[config.mk]
export PLATFORM = ihp-sg13g2
export DESIGN_NAME = param_updown_counter
export DESIGN_NICKNAME = d
export VERILOG_FILES = /design/src/rtl/param_updown_counter.sv
export SDC_FILE = /design/constraint.sdc
export NUM_CORES = 1
export LEC_CHECK = 0
export ABC_AREA = 1
export BUFFER_PORTS_ARGS = -buffer_cell sg13g2_buf_2
export CELL_PAD_IN_SITES_DETAIL_PLACEMENT = 1
export CELL_PAD_IN_SITES_GLOBAL_PLACEMENT = 1
export CORE_AREA = 17 17 80 83
export DETAILED_ROUTE_END_ITERATION = 7
export DIE_AREA = 0 0 97 100
export HOLD_SLACK_MARGIN = 0.12
export PLACE_DENSITY_LB_ADDON = 0.1
export SLEW_MARGIN = 20
export SYNTH_ARGS = -nofsm -noshare
export SYNTH_HDL_FRONTEND = slang
export SYNTH_SLANG_ARGS = --single-unit
[constraint.sdc]
create_clock -name clk -period 2.77 [get_ports clk]
set_input_delay 0 -clock clk [delete_from_list [all_inputs] [get_ports clk]]
set_output_delay 0 -clock clk [all_outputs]
set_load 0.02 [all_outputs]
[src/rtl/param_updown_counter.sv]
// Purpose  : parametrised synchronous up/down counter with load, terminal count,
//            registered wrap pulse and a saturating wrap-event tally.
// Latency  : q, wrap and wrap_cnt update one clk after the sampling edge; tc is
//            combinational from q and up_dn.
// Backpress: none; every input is sampled on every rising clk edge.
//
// Ports
//   clk       in   1       system clock, rising edge
//   rst       in   1       synchronous reset, active-high, highest priority
//   enable    in   1       count enable; q holds when low
//   up_dn     in   1       1 = count up, 0 = count down
//   load      in   1       parallel load strobe (overrides enable)
//   load_val  in   WIDTH   load value, clamped to MAX_VAL
//   q         out  WIDTH   current count
//   tc        out  1       q==MAX_VAL when counting up, q==0 when counting down
//   wrap      out  1       one-cycle pulse following a boundary event
//   wrap_cnt  out  WRAP_W  boundary events since reset, saturates at all-ones
//
// Build option
//   CNT_SATURATE_EN : when defined, the count stops at the bounds instead of
//                     wrapping; each enabled cycle blocked at a bound is still a
//                     boundary event.

module param_updown_counter #(
   parameter int WIDTH   = 3,
   parameter int MAX_VAL = (1 << WIDTH) - 1,
   parameter int RST_VAL = 0,
   parameter int WRAP_W  = 8
) (
   input  logic              clk,
   input  logic              rst,
   input  logic              enable,
   input  logic              up_dn,
   input  logic              load,
   input  logic [WIDTH-1:0]  load_val,
   output logic [WIDTH-1:0]  q,
   output logic              tc,
   output logic              wrap,
   output logic [WRAP_W-1:0] wrap_cnt
);

   localparam logic [WIDTH-1:0] MAX_Q = WIDTH'(MAX_VAL);
   localparam logic [WIDTH-1:0] RST_Q = WIDTH'(RST_VAL);

   logic             at_top;
   logic             at_bot;
   logic [WIDTH-1:0] q_nxt;
   logic             evt;

   assign at_top = (q == MAX_Q);
   assign at_bot = (q == '0);

   // Cascade output: valid regardless of enable so a parent can chain stages.
   assign tc = up_dn ? at_top : at_bot;

   // Next count and boundary-event detection. load beats enable; a load never
   // produces a boundary event even when it lands on a bound.
   always_comb begin
      q_nxt = q;
      evt   = 1'b0;
      if (load) begin
         q_nxt = (load_val > MAX_Q) ? MAX_Q : load_val;
      end else if (enable) begin
         if (up_dn) begin
            if (at_top) begin
               evt = 1'b1;
`ifdef CNT_SATURATE_EN
               q_nxt = MAX_Q;
`else
               q_nxt = '0;
`endif
            end else begin
               q_nxt = q + WIDTH'(1);
            end
         end else begin
            if (at_bot) begin
               evt = 1'b1;
`ifdef CNT_SATURATE_EN
               q_nxt = '0;
`else
               q_nxt = MAX_Q;
`endif
            end else begin
               q_nxt = q - WIDTH'(1);
            end
         end
      end
   end

   always_ff @(posedge clk) begin
      if (rst) begin
         q        <= RST_Q;
         wrap     <= 1'b0;
         wrap_cnt <= '0;
      end else begin
         q    <= q_nxt;
         wrap <= evt;
         // Tally sticks at all-ones rather than rolling back to zero.
         if (evt && !(&wrap_cnt)) begin
            wrap_cnt <= wrap_cnt + WRAP_W'(1);
         end
      end
   end

endmodule
==> summary.txt, run 1 <==
Timing
  • Relative slew slack: 0.833
  • Max-fanout violation count: 0
  • Setup_tns: 0 ns
  • Endpoints failing hold: 0
  • Fin crit share: 0.504
  • Max Clock Freq: 0.716 GHz
  • Pins Over Slew Limit: 0
  • Slew at the pin with the worst max-slew slack: 0.418 ns
  • Final setup margin: 1.37 ns
  • Min Tclk post-route: 1.40 ns
  • RSZ-0062 raised after global routing: false
  • Final setup viols: 0
  • Final worst clock skew: 0.00587 ns

Final layout
  • Final core utilization: 0.428
  • Area grow syn2layout: 31.7%
  • Area occupied by multi-input gates: 564 um2
  • Nets: 132
  • # diodes: 0
  • Fillers: 276
  • Storage cell area: 588 um2
  • Share of layout cells above drive strength 1: 0.221

Die
  • Die area: 0.00970 mm2
  • Tap cells: 0
  • Site row count: 16
  • Die X: 97 um
  • Total I/O pin count: 21
  • Starting Density: 0.325
  • Core Footprint: 0.00377 mm2
  • Die height: 100 um

Yosys
  • Sequential area share after synthesis: 0.479
  • Post-synthesis cell count: 82
  • Post-Synthesis Cell Area: 0.00123 mm2
  • Syn_area_per_cell: 15.0 um2
  • YS warnings: 1
  • Distinct cells, synth: 21
  • Leading area contributor after synthesis: dfrbpq_1
  • Yosys reg bits: 12
  • Yosys top cell area share: 0.479
  • Synth top area cells: dfrbpq_1 (48%), a21oi_1 (8.1%), nand3_1 (7.4%)

Setup path
  • CP endpoint kind: flip-flop
  • Reg-to-Reg Start: wrap_cnt[1]
  • WP data arrival: 1.44 ns
  • Crit Path Max Fanout: 8
  • CP startpoint kind: flip-flop
  • RR Endpoint: wrap_cnt[5]
  • Cell Chain, Critical Path: nand3_1 > nor3_2 > nand4_1 > nand2_2 > nand2_1 > a21oi_1
  • FF-to-FF setup slack: 1.37 ns
  • Family with the most delay on the worst path: simple AND/OR/NAND/NOR gates
  • Cell at the slowest stage of the critical path: nand4_1
  • Worst setup path category: reg2reg
  • Reg2reg path depth: 6
  • Req. time, crit path: 2.82 ns
  • Crit path launch: wrap_cnt[1]
  • Crit path buf inv count: 0
  • Slowest stage delay, CP: 0.38 ns

Placement
  • Dpl ws: 1.40 ns
  • Dpl hpwl: 1970 um
  • Gp weighted congestion: 0.460
  • Port Buffers: 20

Global route
  • Vias in the first global route: 681
  • First-pass GRT wire length: 3920 um
  • Tot GR Track Use: 0.0377
  • GRT overflow: 0
  • Initial antenna violation count: 0
  • Largest net degree at the start of global routing: 9

Route
  • Routed WL per cell: 20.1 um
  • Post-DRT Antenna Nets: 0
  • Vias/cell: 5.30
  • WL final: 2450 um
  • Via count: 646
  • Initial DRC Count: 25
  • Drt pass-1 iters: 4
  • Metal2 WL: 1370 um
  • Metal3 routed WL: 1060 um
  • DRC Markers: 0
  • Metal4 WL: 11 um

Clocking
  • Setup Fix Bufs, Post-CTS: 0
  • Register clock-pin slew on the reported worst setup and hold paths: 0.07 ns
  • Hold bufs inserted after CTS: 7
  • Cts bufs inserted: 3
  • CTS Root Cell: buf_2
  • Cts repair resizes: 0
  • CTS H-tree lvls: 1
  • Worst skew pair latency: 0.17 ns
  • Clk sink count: 12
  • CTS max path bufs: 2
  • CTS tree: built

Hold path
  • WHS Endpoint: wrap
  • HP Class: in2reg
  • Hold depth: 4
  • Min-delay src: up_dn

Pwr
  • VDD IR max: 0.00111 V
  • Pwr dens: 205 mW/mm2
  • Pleak: 132 nW

Outcome
  • Status: complete, no violations

Job
  • Max Cap Viol: 0
## cells in the final DEF, fill, tap and decap left out, types with 3 or more instances in the layout
cell	netlist	layout
inv_1	7	7
nor2_1	6	6
dfrbpq_1	12	12
a22oi_1	3	3
tiehi	1	12
a21oi_1	11	11
buf_2	0	23
dlygate4sd3_1	0	7
nand3_1	10	10
nand2_1	11	11
xnor2_1	5	5
## power breakdown
part / total [W] / switching, W / internal, W
clock: 0.0000576 / 0.0000357 / 0.0000217
sequential: 0.000239 / 0.00000294 / 0.000237
combinational: 0.0000332 / 0.0000166 / 0.0000166
total: 0.000330 / 0.0000553 / 0.000275
## worst max path at each step
stage / end / cells after the start
final: wrap_cnt[5] / 6
after global routing: wrap_cnt[5] / 6
after CTS: wrap_cnt[2] / 6
after detailed placement: wrap_cnt[2] / 6
after global placement: wrap_cnt[3] / 6
after floorplan: wrap_cnt[2] / 7
## synthesized netlist by cell type, drive strengths merged
cell / n
inv: 8
a21oi: 11
nor2b: 2
o21ai: 2
tiehi: 1
nor4: 1
nand2: 12
buf: 2
nand3: 10
a21o: 1
nand4: 1
nor3: 2
and2: 2
nand3b: 1
xnor2: 5
dfrbpq: 12
a22oi: 3
nor2: 6
## layer usage
| layer | global-route usage | up-vias | part of all wire |
|---|---|---|---|
| Metal5 | 0 | - | 0 |
| Metal4 | 0 | 0 | 0.0045 |
| Metal3 | 0.0634 | 6 | 0.43 |
| Metal2 | 0.0911 | 286 | 0.56 |
| Metal1 | - | 354 | - |
## layout make-up
class | count | share of cell area
multi-input cells | 59 | 0.349
inverters | 8 | 0.0281
repair buffers | 28 | 0.188
flip-flops and latches | 12 | 0.364
clock buffers | 3 | 0.0169
tie cells | 12 | 0.0539
## flip-flops by register name, summed over array words and instances, names as in the netlist
register  count
q             3
wrap_cnt      8
wrap          1
## worst register-to-register path, stage delays in order (launching register included)
cell	delay [ns]
dfrbpq_1	0.23
nand3_1	0.21
nor3_2	0.14
nand4_1	0.38
nand2_2	0.16
nand2_1	0.08
a21oi_1	0.07
## per-stage QoR
step                      power, W  std cells  hold slack [ns]  area, um2
final                     0.000330        122            0.133       1610
after global routing      0.000345        122            0.154       1610
after CTS                 0.000333        122            0.136       1610
after detailed placement  0.000270        112            0.175       1470
after global placement    0.000270        112            0.172       1470
after floorplan           0.000259         93            0.119       1310
## kinds of logic (layout without fill, tap and decap cells)
family                 Yosys count  count (layout)  synth area share
XOR/XNOR                         5               5            0.0592
AND/OR/NAND/NOR                 37              37             0.268
flip-flops                      12              12             0.479
other                            1              12           0.00592
buffers and inverters           10              39            0.0547
AO/OA/AOI/OAI                   17              17             0.133
(Power assumes the default switching activity.)
==> run 2, diff against run 1 <==
Clock period 2.77 ns to 1.4 ns, I/O delays scaled along.
==> run 2 against run 1 <==
Net effect:
- cell area grew 1.7%
- sequential share of layout area shrank 0.60 points
- cell count grew 3.3%
- combinational power grew 95%
- worst setup slack lost 1.2 ns
- clock power grew 96%
- largest power group unchanged
- die area is the same
- via count grew 2.9%
- non-clock buffer count grew 4
==> summary.txt, run 2 (synthesis results as in run 1) <==
Timing
  • Setup_tns: 0 ns
  • RSZ-0062 raised after global routing: false
  • Final setup viols: 0
  • Slew at the pin with the worst max-slew slack: 0.225 ns
  • Fin crit share: 0.889
  • Max Clock Freq: 0.804 GHz
  • Relative slew slack: 0.910
  • Final worst clock skew: 0.00428 ns
  • Endpoints failing hold: 0
  • Min Tclk post-route: 1.24 ns
  • Pins Over Slew Limit: 0
  • Max-fanout violation count: 0

Placement
  • Gp weighted congestion: 0.459
  • Placed cell area: 0.00149 mm2
  • Port Buffers: 20
  • Dpl hpwl: 2170 um
  • Placed insts: 114

Final layout
  • Max reg flops: 8
  • Commonest non-fill, non-tap cell in the layout: buf_2
  • # diodes: 0
  • Nets: 136
  • Top reg by flops: wrap_cnt
  • Largest registers: wrap_cnt x8, q x3, wrap x1
  • Fillers: 294
  • Area grow syn2layout: 33.9%
  • Cell Count, Final, Fillers Out: 126
  • Final instance area: 0.00164 mm2
  • Share of layout cells above drive strength 1: 0.222
  • Most frequent cells in the layout: buf_2 (23), dfrbpq_1 (12), tiehi (12)

Hold path
  • Min-delay src: load
  • WHS Endpoint: q[0]
  • Hold depth: 4
  • HP Class: in2reg

Die
  • Die X: 97 um
  • Site row count: 16
  • Core Footprint: 0.00377 mm2
  • Total I/O pin count: 21
  • Die area: 0.00970 mm2
  • Starting Density: 0.325
  • Die height: 100 um
  • Tap cells: 0

Setup path
  • Crit path buf inv count: 2
  • CP startpoint kind: flip-flop
  • FF-to-FF setup slack: 0.16 ns
  • Req. time, crit path: 1.46 ns
  • Cell Chain, Critical Path: inv_1 > nand3b_1 > nand2_1 > o21ai_1 > a21o_1 > a21oi_1 > dlygate4sd3_1
  • RR Endpoint: q[2]
  • Cell at the slowest stage of the critical path: dlygate4sd3_1
  • Reg2reg path depth: 7
  • Reg-to-Reg Start: q[0]
  • WP data arrival: 1.30 ns
  • Crit Path Max Fanout: 6
  • Family with the most delay on the worst path: buffers and inverters
  • CP endpoint kind: flip-flop
  • Worst setup path category: reg2reg
  • Slowest stage delay, CP: 0.37 ns

Pwr
  • Pwr dens: 397 mW/mm2
  • Sw frac: 0.168
  • Psw: 0.000109 W
  • Pleak: 125 nW
  • Combinational Power Share: 0.100
  • Internal power: 0.000542 W
  • Sequential power share: 0.728
  • VDD IR max: 0.00216 V
  • Clock power frac: 0.173

Global route
  • Vias in the first global route: 733
  • Largest net degree at the start of global routing: 8
  • Tot GR Track Use: 0.0448
  • First-pass GRT wire length: 4630 um
  • GRT overflow: 0
  • Initial antenna violation count: 0

Clocking
  • CTS H-tree lvls: 1
  • Register clock-pin slew on the reported worst setup and hold paths: 0.07 ns
  • CTS Root Cell: buf_2
  • CTS tree: built
  • Worst skew pair latency: 0.17 ns
  • Cts bufs inserted: 3
  • Clk sink count: 12
  • CTS max path bufs: 2

Route
  • Vias/cell: 5.28
  • Via count: 665
  • WL final: 2780 um
  • Drt pass-1 iters: 4
  • Initial DRC Count: 63
  • Routed WL per cell: 22.1 um
  • Post-DRT Antenna Nets: 0
  • DRC Markers: 0

Outcome
  • Status: complete, no violations

Job
  • Max Cap Viol: 0
run 2: area by class of cell:
class                           instances  area, um2  share of cell area
Tie cell                               12       87.1              0.0530
Inverter                                8       45.4              0.0276
Sequential cell                        12        588               0.358
Clock buffer                            3       27.2              0.0166
Multi-Input combinational cell         59        564               0.344
Timing Repair Buffer                   32        330               0.201
run 2: power groups by stage:
stage | clock network, W | registers (W) | logic (W)
3_3_place_gp | 0 | 0.000483 | 0.0000514
5_1_grt | 0.000139 | 0.000472 | 0.0000729
6_report | 0.000113 | 0.000474 | 0.0000649
3_5_place_dp | 0 | 0.000483 | 0.0000528
4_1_cts | 0.000122 | 0.000473 | 0.0000644
2_1_floorplan | 0 | 0.000486 | 0.0000264
run 2: worst max-delay path by stage:
stage,startpoint,depth (start not counted),to,slack [ns]
after floorplan,wrap_cnt[1],7,wrap_cnt[2],0.35
after global placement,wrap_cnt[2],7,wrap_cnt[2],0.19
after detailed placement,wrap_cnt[2],7,wrap_cnt[2],0.14
after CTS,wrap_cnt[2],7,wrap_cnt[2],0.1
after global routing,q[0],7,q[2],0.03
final,q[0],7,q[2],0.16
run 2: worst register-to-register path, stage by stage, from the launching register on:
cell and delay [ns]:
dfrbpq_1 0.23, inv_1 0.06, nand3b_1 0.11, nand2_1 0.10, o21ai_1 0.07, a21o_1 0.12, a21oi_1 0.06, dlygate4sd3_1 0.37
run 2: timing repair:
item	4_1_cts	5_1_grt
endpoints found under the setup margin	0	1
setup buffers	0	3
resized for setup	0	0
hold buffers	6	0
endpoints found under the hold margin	6	0
run 2: per-stage QoR:
| step | hold WS, ns | setup WS, ns | utilization | power [W] |
|---|---|---|---|---|
| 6_report | 0.129 | 0.156 | 0.435 | 0.000651 |
| 5_1_grt | 0.125 | 0.0285 | 0.435 | 0.000684 |
| 4_1_cts | 0.124 | 0.0979 | 0.427 | 0.000659 |
| 3_5_place_dp | 0.173 | 0.140 | 0.394 | 0.000536 |
| 3_3_place_gp | 0.167 | 0.187 | 0.394 | 0.000534 |
| 2_1_floorplan | 0.119 | 0.349 | - | 0.000513 |
run 2: routing by layer:
metal   up-vias  global-route usage  wire (um)
Metal1      364                   -          -
Metal2      297               0.119       1620
Metal5        -                   0          0
Metal4        0                   0         18
Metal3        4              0.0680       1140
==> run 3, diff against run 2 <==
Clock period 1.4 ns to 1.15 ns, I/O delays scaled along.
==> run 3 against run 2 <==
Net effect:
- hold slack better by 0.038 ns
- wire length up 0.32%
- total power up 23%
- sequential share of layout area down 2.0 points
- cell count up 8.7%
- non-clock buffer count up 11
- clock-buffer cell count unchanged
- die area unchanged
- clock skew about the same
- sequential cell count unchanged
==> summary.txt, run 3 (synthesis results as in run 1) <==
Outcome
  • Status: complete, no violations

Clocking
  • CTS tree: built
  • CTS H-tree lvls: 1
  • CTS Root Cell: buf_2
  • Cts bufs inserted: 3
  • Register clock-pin slew on the reported worst setup and hold paths: 0.07 ns
  • CTS max path bufs: 2
  • Clk sink count: 12
  • Worst skew pair latency: 0.17 ns

Global route
  • GRT overflow: 0
  • Initial antenna violation count: 0
  • Largest net degree at the start of global routing: 9
  • Vias in the first global route: 720
  • Tot GR Track Use: 0.0426
  • First-pass GRT wire length: 4370 um

Timing
  • Endpoints failing hold: 0
  • Relative slew slack: 0.916
  • Final worst clock skew: 0.00400 ns
  • RSZ-0062 raised after global routing: true
  • Pins Over Slew Limit: 0
  • Max Clock Freq: 0.885 GHz
  • Slew at the pin with the worst max-slew slack: 0.210 ns
  • Final setup margin: 0.0201 ns
  • Final setup viols: 0
  • Fin crit share: 0.983
  • Max-fanout violation count: 0
  • Worst hold slack: 0.168 ns
  • Min Tclk post-route: 1.13 ns

Placement
  • Dpl hpwl: 2110 um
  • Port Buffers: 20
  • Gp weighted congestion: 0.460
  • Dpl ws: -0.0176 ns

Route
  • Initial DRC Count: 67
  • Routed WL per cell: 20.4 um
  • Drt pass-1 iters: 4
  • WL final: 2790 um
  • DRC Markers: 0
  • Post-DRT Antenna Nets: 0
  • Vias/cell: 5.09
  • Via count: 698

Pwr
  • VDD IR max: 0.00291 V
  • Total Power: 0.000804 W
  • Pleak: 120 nW
  • Pwr dens: 458 mW/mm2

Setup path
  • RR Endpoint: wrap_cnt[2]
  • Worst setup path category: reg2reg
  • CP endpoint kind: flip-flop
  • WP data arrival: 1.18 ns
  • Crit Path Max Fanout: 7
  • Slowest stage delay, CP: 0.22 ns
  • Family with the most delay on the worst path: simple AND/OR/NAND/NOR gates
  • Req. time, crit path: 1.20 ns
  • Cell Chain, Critical Path: nand3_1 > nor3_2 > nand4_1 > buf_2 > buf_1 > buf_1 > nand3_1 > a21oi_2
  • Reg2reg path depth: 8
  • CP startpoint kind: flip-flop
  • Crit path buf inv count: 3
  • Reg-to-Reg Start: wrap_cnt[0]
  • FF-to-FF setup slack: 0.02 ns
  • Cell at the slowest stage of the critical path: dfrbpq_2

Final layout
  • Top reg by flops: wrap_cnt
  • Nets: 147
  • Share of layout cells above drive strength 1: 0.292
  • Commonest non-fill, non-tap cell in the layout: buf_2
  • Area occupied by multi-input gates: 597 um2
  • Max reg flops: 8
  • Fillers: 286
  • # diodes: 0
  • Area grow syn2layout: 43.2%
  • Storage cell area: 593 um2
  • Largest registers: wrap_cnt x8, q x3, wrap x1
  • Most frequent cells in the layout: buf_2 (24), buf_1 (16), tiehi (12)

Hold path
  • Min-delay src: load
  • WHS Endpoint: q[1]
  • Hold depth: 4
  • HP Class: in2reg

Die
  • Core Footprint: 0.00377 mm2
  • Die X: 97 um
  • Total I/O pin count: 21
  • Site row count: 16
  • Starting Density: 0.325
  • Die area: 0.00970 mm2
  • Tap cells: 0
  • Die height: 100 um

Job
  • Max Cap Viol: 0
-- run 3: cell types whose count changed in the layout (fill, tap and decap cells not counted), moves of 2 or more --
cell / before / now
dfrbpq_1: 12 / 9
nand2_2: 1 / 5
a21oi_2: 0 / 2
a21oi_1: 11 / 9
nand2_1: 11 / 7
dfrbpq_2: 0 / 3
buf_1: 5 / 16
-- run 3: layer usage --
layer	GRT usage	vias to the layer above	wire length, um	part of all wire
Metal5	0	-	0	0
Metal4	0	0	41	0.015
Metal3	0.0653	10	1140	0.41
Metal2	0.112	304	1610	0.58
Metal1	-	384	-	-
-- run 3: what timing repair did --
action / 4_1_cts / 5_1_grt
setup buffers: 2 / 10
endpoints found under the setup margin: 6 / 8
endpoints found under the hold margin: 5 / 0
hold buffers: 6 / 0
pin swaps: 1 / 6
gates resized for setup: 1 / 11
-- run 3: worst max path at each step --
stage | slack (ns) | cells after the start | from | to
detailed placement | -0.02 | 8 | q[0] | wrap_cnt[6]
floorplan | 0.1 | 7 | wrap_cnt[1] | wrap_cnt[2]
global route | -0.07 | 8 | wrap_cnt[0] | wrap_cnt[2]
global placement | -0.01 | 8 | q[0] | wrap_cnt[6]
CTS | 0.01 | 8 | q[1] | wrap_cnt[1]
finish | 0.02 | 8 | wrap_cnt[0] | wrap_cnt[2]
-- run 3: tightest hold or removal path, cell delays in order --
cell	delay (ns)
buf_2	0.08
nor2b_1	0.09
nand3_1	0.07
a21oi_1	0.07
-- run 3: layout make-up --
| class | instances | area share |
|---|---|---|
| inverter | 8 | 0.0269 |
| tie | 12 | 0.0496 |
| sequential | 12 | 0.338 |
| clock buffer | 3 | 0.0155 |
| timing repair buffer | 43 | 0.230 |
| multi-input combinational | 59 | 0.340 |
-- run 3: power breakdown --
group	total, W	switching (W)	internal, W
combinational	0.0000859	0.0000445	0.0000413
sequential	0.000578	0.00000709	0.000571
clock	0.000140	0.0000875	0.0000524
-- run 3: stage by stage --
stage | util | setup TNS [ns] | area, um2 | std cells
floorplan | - | 0 | 1310 | 93
global placement | 0.399 | -0.0122 | 1500 | 116
detailed placement | 0.399 | -0.0233 | 1500 | 116
CTS | 0.436 | 0 | 1650 | 127
global route | 0.465 | -0.379 | 1760 | 137
finish | 0.465 | 0 | 1760 | 137
